**config.mk**
```make
export PLATFORM = ihp-sg13g2
export DESIGN_NAME = mc_ctrl
export DESIGN_NICKNAME = d
export VERILOG_FILES = /design/src/rtl/mc_ctrl.sv
export SDC_FILE = /design/constraint.sdc
export NUM_CORES = 1
export LEC_CHECK = 0
export ABC_AREA = 0
export BUFFER_PORTS_ARGS = -buffer_cell sg13g2_buf_2
export CELL_PAD_IN_SITES_DETAIL_PLACEMENT = 1
export CELL_PAD_IN_SITES_GLOBAL_PLACEMENT = 1
export CORE_AREA = 24 24 87 90
export CTS_CLUSTER_DIAMETER = 60
export CTS_CLUSTER_SIZE = 8
export DETAILED_ROUTE_END_ITERATION = 7
export DIE_AREA = 0 0 111 114
export MAX_ROUTING_LAYER = Metal4
export PLACE_DENSITY = 0.82
export RECOVER_POWER = 100
export REMOVE_ABC_BUFFERS = 1
export SLEW_MARGIN = 10
export SYNTH_ARGS = -nofsm -noshare
export SYNTH_HDL_FRONTEND = slang
export SYNTH_SLANG_ARGS = --single-unit
export TNS_END_PERCENT = 100
```
**constraint.sdc**
```tcl
create_clock -name clk -period 0.87 [get_ports clk]
set_clock_uncertainty 0.05 [all_clocks]
set_input_delay 0.1305 -clock clk [delete_from_list [all_inputs] [get_ports clk]]
set_output_delay 0.1305 -clock clk [all_outputs]
set_load 0.005 [all_outputs]
```
**src/rtl/mc_ctrl.sv**
```systemverilog
`default_nettype none
// ============================================================================
// Module   : mc_ctrl
// Brief    : Multi-cycle CPU control unit (IF/ID/EXE/MEM/WB FSM + decode).
// Revision : 1.0
// ============================================================================
module mc_ctrl #(
    parameter logic [5:0] HALT_OP = 6'b111111
) (
    input  logic       clk,
    input  logic       rst,
    input  logic [5:0] op,
    input  logic       zero,
    output logic       PCWre,
    output logic       IRWre,
    output logic       RegWre,
    output logic       mRD,
    output logic       mWR,
    output logic       ALUSrcA,
    output logic       ALUSrcB,
    output logic [2:0] ALUOp,
    output logic [1:0] PCSrc,
    output logic [1:0] RegDst,
    output logic       WrRegDSrc,
    output logic       DBDataSrc,
    output logic       ExtSel,
    output logic [2:0] state
);

    localparam logic [5:0] c_OP_ADD  = 6'b000000;
    localparam logic [5:0] c_OP_SUB  = 6'b000001;
    localparam logic [5:0] c_OP_AND  = 6'b010001;
    localparam logic [5:0] c_OP_OR   = 6'b010010;
    localparam logic [5:0] c_OP_SLT  = 6'b100110;
    localparam logic [5:0] c_OP_SLL  = 6'b011000;
    localparam logic [5:0] c_OP_ADDI = 6'b000010;
    localparam logic [5:0] c_OP_ORI  = 6'b010000;
    localparam logic [5:0] c_OP_SW   = 6'b110000;
    localparam logic [5:0] c_OP_LW   = 6'b110001;
    localparam logic [5:0] c_OP_BEQ  = 6'b110100;
    localparam logic [5:0] c_OP_J    = 6'b111000;
    localparam logic [5:0] c_OP_JAL  = 6'b111010;
    localparam logic [5:0] c_OP_JR   = 6'b111001;

    typedef enum logic [2:0] {
        ST_IF     = 3'b000,
        ST_ID     = 3'b001,
        ST_EXE_LS = 3'b010,
        ST_MEM    = 3'b011,
        ST_WB_LD  = 3'b100,
        ST_EXE_BR = 3'b101,
        ST_EXE_AL = 3'b110,
        ST_WB_AL  = 3'b111
    } state_t;

    state_t     r_state;
    logic       r_halt;

    logic       w_is_halt;
    logic       w_is_jump;
    logic       w_is_jal;
    logic       w_is_jr;
    logic       w_is_beq;
    logic       w_is_lw;
    logic       w_is_sw;
    logic       w_is_itype;
    logic [2:0] w_aluop;

    assign w_is_halt  = (op == HALT_OP);
    assign w_is_jal   = (op == c_OP_JAL);
    assign w_is_jr    = (op == c_OP_JR);
    assign w_is_jump  = (op == c_OP_J) || w_is_jal || w_is_jr;
    assign w_is_beq   = (op == c_OP_BEQ);
    assign w_is_lw    = (op == c_OP_LW);
    assign w_is_sw    = (op == c_OP_SW);
    assign w_is_itype = (op == c_OP_ADDI) || (op == c_OP_ORI);

    // Unlisted opcodes fall through to add.
    always_comb begin
        w_aluop = 3'b000;
        case (op)
            c_OP_ADD, c_OP_ADDI, c_OP_LW, c_OP_SW: w_aluop = 3'b000;
            c_OP_SUB, c_OP_BEQ:                    w_aluop = 3'b001;
            c_OP_AND:                              w_aluop = 3'b010;
            c_OP_OR, c_OP_ORI:                     w_aluop = 3'b011;
            c_OP_SLT:                              w_aluop = 3'b100;
            c_OP_SLL:                              w_aluop = 3'b101;
            default:                               w_aluop = 3'b000;
        endcase
    end

    // HALT keeps the ID encoding; r_halt marks it and freezes the FSM.
    always_ff @(posedge clk) begin
        if (rst) begin
            r_state <= ST_IF;
            r_halt  <= 1'b0;
        end else if (!r_halt) begin
            case (r_state)
                ST_IF: r_state <= ST_ID;
                ST_ID: begin
                    if (w_is_halt)                r_halt  <= 1'b1;
                    else if (w_is_jump)           r_state <= ST_IF;
                    else if (w_is_beq)            r_state <= ST_EXE_BR;
                    else if (w_is_lw || w_is_sw)  r_state <= ST_EXE_LS;
                    else                          r_state <= ST_EXE_AL;
                end
                ST_EXE_AL: r_state <= ST_WB_AL;
                ST_EXE_BR: r_state <= ST_IF;
                ST_EXE_LS: r_state <= ST_MEM;
                ST_MEM:    r_state <= w_is_lw ? ST_WB_LD : ST_IF;
                ST_WB_AL:  r_state <= ST_IF;
                ST_WB_LD:  r_state <= ST_IF;
                default:   r_state <= ST_IF;
            endcase
        end
    end

    always_comb begin
        PCWre     = 1'b0;
        IRWre     = 1'b0;
        RegWre    = 1'b0;
        mRD       = 1'b0;
        mWR       = 1'b0;
        ALUSrcA   = 1'b0;
        ALUSrcB   = 1'b0;
        ALUOp     = 3'b000;
        PCSrc     = 2'b00;
        RegDst    = 2'b00;
        WrRegDSrc = 1'b0;
        DBDataSrc = 1'b0;
        ExtSel    = 1'b0;
        if (!rst) begin
            if (r_state != ST_IF) begin
                ALUOp   = w_aluop;
                ALUSrcA = (op == c_OP_SLL);
                ALUSrcB = w_is_itype || w_is_lw || w_is_sw;
                ExtSel  = (op != c_OP_ORI);
            end
            case (r_state)
                ST_IF: IRWre = 1'b1;
                ST_ID: begin
                    if (!r_halt && w_is_jump) begin
                        PCWre  = 1'b1;
                        PCSrc  = w_is_jr ? 2'b10 : 2'b11;
                        RegWre = w_is_jal;
                    end
                end
                ST_EXE_BR: begin
                    ALUOp = 3'b001;
                    PCWre = 1'b1;
                    PCSrc = zero ? 2'b01 : 2'b00;
                end
                ST_MEM: begin
                    if (w_is_sw) begin
                        mWR   = 1'b1;
                        PCWre = 1'b1;
                    end else if (w_is_lw) begin
                        mRD   = 1'b1;
                    end
                end
                ST_WB_AL: begin
                    PCWre     = 1'b1;
                    RegWre    = 1'b1;
                    WrRegDSrc = 1'b1;
                    RegDst    = w_is_itype ? 2'b01 : 2'b10;
                end
                ST_WB_LD: begin
                    PCWre     = 1'b1;
                    RegWre    = 1'b1;
                    WrRegDSrc = 1'b1;
                    DBDataSrc = 1'b1;
                    RegDst    = 2'b01;
                end
                default: ;
            endcase
        end
    end

    assign state = r_state;

endmodule
`default_nettype wire

```
**ihp-sg13g2_excerpts/config.mk**
```make
# Excerpt of ihp-sg13g2/config.mk
# A value set with ?= is a default, which the design's own settings replace.
export DONT_USE_CELLS += \
sg13g2_lgcp_1 \
sg13g2_sighold \
sg13g2_slgcp_1 \
sg13g2_dfrbp_2
export IO_PLACER_V ?= Metal2
export IO_PLACER_H ?= Metal3
export MIN_ROUTING_LAYER    ?= Metal2
export MAX_ROUTING_LAYER    ?= Metal5
```
**ihp-sg13g2_excerpts/tech.lef**
```lef
# Excerpt of ihp-sg13g2/lef/sg13g2_tech.lef
LAYER Metal1
  TYPE ROUTING ;
  DIRECTION HORIZONTAL ;
  PITCH 0.42 ;
  WIDTH 0.16 ;
END Metal1
LAYER Metal2
  TYPE ROUTING ;
  DIRECTION VERTICAL ;
  PITCH 0.48 ;
  WIDTH 0.20 ;
END Metal2
LAYER Metal3
  TYPE ROUTING ;
  DIRECTION HORIZONTAL ;
  PITCH 0.42 ;
  WIDTH 0.20 ;
END Metal3
LAYER Metal4
  TYPE ROUTING ;
  DIRECTION VERTICAL ;
  PITCH 0.48 ;
  WIDTH 0.20 ;
END Metal4
LAYER Metal5
  TYPE ROUTING ;
  DIRECTION HORIZONTAL ;
  PITCH 0.42 ;
  WIDTH 0.20 ;
END Metal5
# Excerpt of ihp-sg13g2/lef/sg13g2_stdcell.lef
SITE CoreSite
  CLASS CORE ;
  SIZE 0.48 BY 3.78 ;
END CoreSite
```
**ihp-sg13g2_excerpts/setRC.tcl**
```tcl
# Excerpt of ihp-sg13g2/setRC.tcl
# Resistance in kohm and capacitance in pF, per um of wire. Final timing uses extracted values instead.
set_layer_rc -layer Metal2 -resistance 2.53519E-03 -capacitance 1.69121E-04
set_layer_rc -layer Metal3 -resistance 1.54329E-03 -capacitance 1.82832E-04
set_layer_rc -layer Metal4 -resistance 6.31424E-04 -capacitance 1.66454E-04
set_layer_rc -layer Metal5 -resistance 6.84051E-04 -capacitance 8.57431E-05
set_wire_rc -signal -resistance 2.07259E-03 -capacitance 1.73072E-04
set_wire_rc -clock -resistance 2.48603E-03 -capacitance 1.44812E-04
```
**ihp-sg13g2_excerpts/cells.lib**
```liberty
/* Excerpt of the cell library that the flow read, with its values unchanged. It holds, for a
   selection of cell families, the type with the most total area after synthesis. Some cells of the
   worst setup path after layout are included. Some of that path's arcs have their delay table, with
   only the index points near the path's slews and loads. The other tables are samples, cut to their
   first index points. Everything else is left out. */
/* ihp-sg13g2/lib/sg13g2_stdcell_typ_1p20V_25C.lib */
library (sg13g2_stdcell_typ_1p20V_25C) {
  delay_model : table_lookup;
  capacitive_load_unit (1,pf);
  leakage_power_unit : "1pW";
  time_unit : "1ns";
  voltage_unit : "1V";
  nom_temperature : 25;
  nom_voltage : 1.2;
  operating_conditions (sg13g2_stdcell_typ_1p20V_25C) {
    process : 1;
    temperature : 25;
    voltage : 1.2;
  }
  power_lut_template (POWER_7x7ds1) {
    variable_1 : input_transition_time;
    variable_2 : total_output_net_capacitance;
  }
  lu_table_template (TIMING_DELAY_7x7ds1) {
    variable_1 : input_net_transition;
    variable_2 : total_output_net_capacitance;
  }
  power_lut_template (passive_POWER_7x1ds1) {
    variable_1 : input_transition_time;
  }
  cell (sg13g2_and2_1) {
    area : 9.072;
    cell_leakage_power : 137.61;
    pin (X) {
      direction : "output";
      function : "(A*B)";
      max_capacitance : 0.3;
    }
    pin (A) {
      direction : "input";
      capacitance : 0.00254256;
    }
    pin (B) {
      direction : "input";
      capacitance : 0.00253612;
    }
  }
  cell (sg13g2_buf_1) {
    area : 7.2576;
    pin (X) {
      direction : "output";
      function : "A";
      max_capacitance : 0.3;
      timing () {
        related_pin : "A";
        timing_sense : positive_unate;
        timing_type : combinational;
        cell_fall (TIMING_DELAY_7x7ds1) {
          index_1 ("0.0186, 0.0966, 0.174");
          index_2 ("0.001, 0.0234");
          values ( \
            "0.0526983, 0.107891", \
            "0.0854813, 0.142136", \
            "0.105421, 0.163464" \
          );
        }
      }
    }
    pin (A) {
      direction : "input";
      capacitance : 0.00226339;
    }
  }
  cell (sg13g2_buf_2) {
    area : 9.072;
    pin (X) {
      direction : "output";
      function : "A";
      max_capacitance : 0.6;
      timing () {
        related_pin : "A";
        timing_sense : positive_unate;
        timing_type : combinational;
        cell_rise (TIMING_DELAY_7x7ds1) {
          index_1 ("0.0966, 0.174, 0.3294");
          index_2 ("0.001, 0.0468");
          values ( \
            "0.0935084, 0.164723", \
            "0.117733, 0.190429", \
            "0.152792, 0.229717" \
          );
        }
      }
    }
    pin (A) {
      direction : "input";
      capacitance : 0.00261926;
    }
  }
  cell (sg13g2_buf_8) {
    area : 23.5872;
    cell_leakage_power : 692.69;
    pin (X) {
      direction : "output";
      function : "A";
      max_capacitance : 2.4;
    }
    pin (A) {
      direction : "input";
      capacitance : 0.00856578;
    }
  }
  cell (sg13g2_dfrbpq_1) {
    area : 48.9888;
    cell_leakage_power : 510.516;
    pin (Q) {
      direction : "output";
      function : "IQ";
      max_capacitance : 0.3;
    }
    pin (CLK) {
      direction : "input";
      capacitance : 0.00276968;
      internal_power () {
        rise_power (passive_POWER_7x1ds1) {
          index_1 ("0.0186, 0.0966, 0.174");
          values ( \
            "0.0110468, 0.0106605, 0.0106869" \
          );
        }
      }
    }
    pin (D) {
      direction : "input";
      capacitance : 0.00141962;
    }
    pin (RESET_B) {
      direction : "input";
      capacitance : 0.00508666;
    }
    ff (IQ,IQN) {
      clear : "RESET_B'";
      clocked_on : "CLK";
      next_state : "D";
    }
  }
  cell (sg13g2_dfrbpq_2) {
    area : 50.8032;
    pin (Q) {
      direction : "output";
      function : "IQ";
      max_capacitance : 0.6;
      timing () {
        related_pin : "CLK";
        timing_sense : non_unate;
        timing_type : rising_edge;
        cell_fall (TIMING_DELAY_7x7ds1) {
          index_1 ("0.0186, 0.0966, 0.174");
          index_2 ("0.001, 0.0468");
          values ( \
            "0.166796, 0.229169", \
            "0.204373, 0.266674", \
            "0.229688, 0.291984" \
          );
        }
      }
    }
    pin (CLK) {
      direction : "input";
      capacitance : 0.00277906;
    }
    pin (D) {
      direction : "input";
      capacitance : 0.00142328;
    }
    pin (RESET_B) {
      direction : "input";
      capacitance : 0.00513072;
    }
    ff (IQ,IQN) {
      clear : "RESET_B'";
      clocked_on : "CLK";
      next_state : "D";
    }
  }
  cell (sg13g2_nor2b_1) {
    area : 9.072;
    cell_leakage_power : 130.258;
    pin (Y) {
      direction : "output";
      function : "!(A+!B_N)";
      max_capacitance : 0.3;
      internal_power () {
        related_pin : "B_N";
        rise_power (POWER_7x7ds1) {
          index_1 ("0.0186, 0.0966, 0.174");
          index_2 ("0.001, 0.0234, 0.039");
          values ( \
            "0.00436584, 0.0045332, 0.00452125", \
            "0.00426615, 0.00448037, 0.00457411", \
            "0.00423278, 0.00442954, 0.00443637" \
          );
        }
      }
    }
    pin (A) {
      direction : "input";
      capacitance : 0.00292348;
    }
    pin (B_N) {
      direction : "input";
      capacitance : 0.00226593;
    }
  }
  cell (sg13g2_nor4_2) {
    area : 21.7728;
    pin (Y) {
      direction : "output";
      function : "!(A+B+C+D)";
      max_capacitance : 0.6;
      timing () {
        related_pin : "D";
        timing_sense : negative_unate;
        timing_type : combinational;
        cell_rise (TIMING_DELAY_7x7ds1) {
          index_1 ("0.0186, 0.0966, 0.174");
          index_2 ("0.001, 0.0468");
          values ( \
            "0.0622659, 0.339914", \
            "0.0865372, 0.365531", \
            "0.10441, 0.392836" \
          );
        }
      }
    }
    pin (A) {
      direction : "input";
      capacitance : 0.00575888;
    }
    pin (B) {
      direction : "input";
      capacitance : 0.00571716;
    }
    pin (C) {
      direction : "input";
      capacitance : 0.00567206;
    }
    pin (D) {
      direction : "input";
      capacitance : 0.00553397;
    }
  }
  cell (sg13g2_or4_1) {
    area : 14.5152;
    pin (X) {
      direction : "output";
      function : "(A+B+C+D)";
      max_capacitance : 0.3;
      timing () {
        related_pin : "D";
        timing_sense : positive_unate;
        timing_type : combinational;
        cell_fall (TIMING_DELAY_7x7ds1) {
          index_1 ("0.0186, 0.0966");
          index_2 ("0.001, 0.0234");
          values ( \
            "0.140717, 0.227439", \
            "0.166576, 0.253652" \
          );
        }
      }
    }
    pin (A) {
      direction : "input";
      capacitance : 0.00258785;
    }
    pin (B) {
      direction : "input";
      capacitance : 0.00249715;
    }
    pin (C) {
      direction : "input";
      capacitance : 0.00246439;
    }
    pin (D) {
      direction : "input";
      capacitance : 0.00238229;
    }
  }
}
```
---- Yosys cells after proc, flatten, opt, wreduce, memory -nomap -nowiden ----
Index checks and enable logic that the tools add are counted.
cells by class
  shifts and indexed selects .............. 0
  $lt $le $gt $ge ......................... 0
  divide/modulo/power cells ............... 0
  equality and inequality tests ........... 23
  add/subtract/negate cells ............... 0
  multiply operators ...................... 0
  bitwise operators ....................... 1
  mux-type cells .......................... 46
  reductions and logical operators ........ 15
operators by type and width
  operator            number
  $eq 6x6->1 const B  8
  $mux 1              28
  $eq 6x5->1 const B  4
  $mux 3              8
  $pmux 3 s6          1
  $pmux 3 s5          1
  $eq 3x3->1 const B  4
  $mux 2              4
  $pmux 2 s2          2
  $eq 3x2->1 const B  2
  $eq 6x1->1 const B  1
  $eq 6x2->1 const B  1
  $logic_or 1x1->1    6
  $ne 6x5->1 const B  1
  $reduce_or 2->1     3
  $eq 3x1->1 const B  1
  $logic_not 3->1     1
  $pmux 1 s3          1
  $reduce_bool 3->1   1
  $reduce_or 3->1     1
  $ne 2x2->1 const B  1
  $pmux 1 s2          1
  $reduce_and 2->1    1
  $logic_and 1x1->1   1
  other kinds (2)     2
storage, ports and cells
  memories kept ........................... 0
  RAM bits ................................ 0
  register bits after elaboration ......... 4
  word-level logic and storage cells ...... 87
  bits in latches ......................... 0
  bits in read-only memories .............. 0
  output and inout bits ................... 20
  input bits .............................. 9

---- Logic depth before layout (Yosys ltp) ----
  depth after elaboration ................. 7
  depth in mapped cells ................... 5
  mapped depth without buffers ............ 4

---- Least setup slack after synthesis ----
Ideal clock, no wire load.
  path type ............................... flip-flop to flip-flop
  from .................................... register r_state[1], in the netlist state[1]
  to ...................................... register r_state[0], in the netlist state[0]
  setup time .............................. 122 ps
  slack ................................... -70 ps
  clock period less this slack ............ 940 ps
  path buffers ............................ 0
  data arrival time ....................... 768 ps
  data required time ...................... 698 ps
  stages on the path, launching flop included .. 5
  cells stage by stage .................... dfrbpq_1 nand2b_1 or4_1 nand2b_2 mux2_1
on the way
  cells in the longest elaborated chain, start to end .. 3
  elaborated cells on any way between the ends .. 12
  those cells by class .................... 8 x eq/ne; 1 x mux; 3 x reduce/logical
ends and longest elaborated chain
  what                                                     RTL line  source
  start, declared                                          56        state_t r_state;
  start signal, assigned                                   110       ST_MEM: r_state <= w_is_lw ? ST_WB_LD : ST_IF;
  $eq 3x3->1 or $eq 3x1->1 (tied branches)                 98        case (r_state)
  $reduce_or 3->1 (no line) or $ne 2x2->1 (tied branches)  --
  $pmux 3 s6 or $reduce_and 2->1 (tied branches)           --
Several ways; a longest one is shown, not always the timed one.
A chain may end at the register's enable or synchronous reset.

---- Worst setup path in the final report ----
  from .................................... register r_state[2], in the netlist state[2]
  to ...................................... output port mRD
on the way
  cells in the longest elaborated chain, start to end .. 3
ends and longest elaborated chain
  what           RTL line  source
  $eq 3x2->1     139       case (r_state)
  $mux 1         139
  $mux 1         132       if (!rst) begin
  end, declared  17        output logic mRD,
Every way passes these cells.

---- The excerpt's cells in the synthesized netlist ----
instances and area
  library cell                   number  area of all instances (µm²)
  dfrbpq_1                       4       196.0
  nor2b_1                        8       72.6
  buf_8                          3       70.8
  nor4_2                         3       65.3
  and2_1                         7       63.5
  or4_1                          2       29.0
  types not in the excerpt (26)  71      729.4
  total                          98      1,226.5

---- Worst setup path after layout, arc by arc ----
Loads are pin plus wire capacitance. Wire resistance can move a delay away from a plain table lookup.
start of the path
  path type ............................... flip-flop to output port
  launch clock arrival .................... 0.1270 ns
arc by arc
  library cell  arc       transitions   wire delay to the input (ns)  slew at the input (ns)  load (pF)  arc delay (ns)  output arrival (ns)
  dfrbpq_2      CLK to Q  rise to fall  0.0000                        0.0298                  0.0448     0.2312          0.3582
  or4_1         D to X    fall to fall  0.0013                        0.0816                  0.0132     0.2089          0.5684
  buf_1         A to X    fall to fall  0.0002                        0.0742                  0.0063     0.0893          0.6578
  nor4_2        D to Y    fall to rise  0.0001                        0.0302                  0.0140     0.1445          0.8024
  buf_2         A to X    rise to rise  0.0002                        0.1765                  0.0082     0.1297          0.9323
at the end point
  data arrival time ....................... 0.9324 ns
  data required time ...................... 0.6895 ns
  slack ................................... -0.2429 ns

==> flow_summary_export.csv <==
group,metric,value,unit
run_status,outcome,"complete, but fails checks",
run_status,failed_checks,"setup timing",
pwr,switchingPower,0.257,mW
floorplanning,tap_cells,0,
detailed_routing,first_pass_iters,6,
pwr,combPwrFrac,48.6,%
pwr,p_leak,104,nW
detailed_routing,wirelength,5.22,mm
run,max-cap-violations,0,
place,hpwlAfterDp,3.64,mm
grt,grt.overflow.total,0,
synth,yosysSeqAreaShare,16.0,%
floorplanning,ioPinCount,29,
pwr,internal_power,0.531,mW
detailed_routing,wl_per_cell,28.7,um
detailed_routing,drc,0,
setup_path,path_cells,"or4_1 -> buf_1 -> nor4_2 -> buf_2",
synth,synth_top_area_cell,"dfrbpq_1",
clock_network,clk_latency,130,ps
pwr,switching_share,32.6,%
synth,synth-seq-cells,4,
final_layout,area_growth,57.5,%
timing,drv_fanout,0,
hold_path,hold_class,"in -> reg",
detailed_routing,dr_total_vias,1085,
grt,grt_pass1_vias,1053,
synth,synth_cell_type_count,32,
detailed_routing,wl_metal4,170,um
final_layout,nFillCells,315,
setup_path,startpoint_type,"flop",
floorplanning,core,0.00380,mm^2
synth,syn_avg_cell_area,12.5,um^2
floorplanning,die_y,114,um
timing,finalSetupViolCount,21,
floorplanning,die_x,111,um
grt,antenna_found_initial,0,
final_layout,final_cell_area,0.00193,mm^2
timing,rsz0062_at_grt,"true",
clock_network,cts_tree,"done",
clock_network,ctsRootBufferMaster,"buf_2",
final_layout,nNetsFinal,193,
grt,grt_usage,7.03,%
setup_path,critPathSlowestCell,"dfrbpq_2",
synth,synth_common_cells,"nor2_1 (8), nor2b_1 (8), and2_1 (7), nand2_1 (7), o21ai_1 (7)",
timing,fin_ws,-243,ps
setup_path,crit_required,690,ps
setup_path,slowest_delay,230,ps
final_layout,multiInputGateArea,951,um^2
place,placed_area,0.00169,mm^2
final_layout,n_antenna_cell,0,
timing,maxSlewHeadroom,92.2,%
clock_network,clock-sinks,4,
detailed_routing,wl_metal2,2.80,mm
timing,hold_viol,0,
detailed_routing,detail-route-antenna-nets,0,
place,preCtsSetupSlack,-166,ps
clock_network,cts_max_path_buffers,2,
final_layout,drive_above_1_share,36.8,%
floorplanning,rows,16,
timing,finalCriticalPeriod,1110,ps
synth,syn_area,0.00123,mm^2
detailed_routing,wl_metal3,2.25,mm
pwr,power_density,408,mW/mm^2
synth,synthCells,98,
clock_network,cts.reportedPaths.clkPinSlew,30,ps
setup_path,cp-end-kind,"output port",
timing,finalCritPeriodShare,128,%
place,gp_congestion,0.703,
pwr,p_seq_share,37.8,%
timing,max_freq,0.899,GHz
floorplanning,die-area,0.0127,mm^2
timing,maxSlewViolCount,0,
final_layout,post-route-util,50.8,%
pwr,ir_drop,1.22,mV
place,numPortBuffers,28,
final_layout,layout.area.seq,201,um^2
floorplanning,start_util,32.3,%
synth,ys_top_cells_by_area,"dfrbpq_1 (16%), nor2b_1 (5.9%), buf_8 (5.8%), nor4_2 (5.3%), and2_1 (5.2%)",
detailed_routing,vias_per_cell,5.96,
grt,grt_max_degree,9,
clock_network,numCtsBuffers,3,
timing,worstMarginPinSlew,196,ps
synth,synth_ff_type,"dfrbpq_1",
synth,netlist.area_leader.share,16.0,%
setup_path,path_max_fanout,6,
synth,ys_warn_count,1,
pwr,total_power,0.789,mW
setup_path,crit_arrival,930,ps
detailed_routing,drtIter0Drc,72,
timing,hold-worst-slack,311,ps
grt,grt_pass1_wl,7.01,mm
clock_network,htree_levels,1,
setup_path,criticalPathCategory,"reg -> out",
pwr,p_clk_share,13.6,%
==> path summary, 6_finish.rpt <==
path / depth (start not counted) / slack (ps) / from / to
worst min register to register: 2 / 400 / r_halt / state[2]
worst max-delay path: 4 / -240 / state[2] / mRD
worst min-delay path: 5 / 310 / op[4] / state[2]
worst max register to register: 5 / -180 / state[0] / state[0]
==> critical path, delay by kind of cell (launching register included) <==
kind                   cells  cell delay [ps]
flip-flops                 1              230
buffers and inverters      2              220
AND/OR/NAND/NOR            2              350
==> cells by family after synthesis <==
group / after synthesis / synth area share [%]
simple gates: 62 / 50.6
xor+xnor: 2 / 2.37
buf+inv: 8 / 12.0
flops: 4 / 16.0
compound gates: 20 / 17.0
other cells: 1 / 0.592
mux: 1 / 1.48
==> sequential cells by signal (all words and copies together) (netlist names) <==
| signal | cells |
|---|---|
| r_halt | 1 |
| state | 3 |
==> cell type report <==
type	instances	share of cell area (%)
clock buffer	3	1.41
inverter	3	0.845
tie	4	1.50
multi-input combinational	85	49.2
sequential	4	10.4
timing repair buffer	83	36.6
==> power by group through the flow <==
stage          Sequential [mW]  Combinational, mW  Clock [mW]
6_report                 0.298              0.383       0.108
5_1_grt                  0.299              0.416       0.123
4_1_cts                  0.292              0.341       0.110
3_5_place_dp             0.291              0.289           0
3_3_place_gp             0.291              0.273           0
2_1_floorplan            0.294              0.117           0
==> placed cells by master, fill, tap and decap left out, drive strengths merged <==
master   n
buf     86
nor2b    9
nor2     9
nand2    8
and2     7
o21ai    7
nand2b   7
a21oi    6
nor3     5
nor4     5
a21o     4
tiehi    4
dfrbpq   4
inv      3
or2      3
a221oi   2
xor2     2
nand3b   2
or4      2
nand4    2
nand3    1
and4     1
or3      1
mux2     1
a22oi    1
==> through the flow <==
stage	setup TNS, ps	std cells
after floorplan	-282	96
after global placement	-1680	167
after detailed placement	-2230	167
after CTS	-3550	178
after global routing	-5390	182
final	-3950	182
==> what timing repair did <==
item                                   CTS  global route
setup buffers                           10             6
pin swaps                               13             9
setup endpoints to repair               21            21
endpoints found under the hold margin    0             0
hold buffers                             0             0
gates resized for setup                 18            11
==> layer usage <==
layer,vias up,global-route usage [%],part of all wire [%]
Metal1,513,-,-
Metal3,43,7.50,43
Metal4,0,0,3.3
Metal5,-,-,0
Metal2,529,13.4,54
Power figures use the tool's default switching activity.
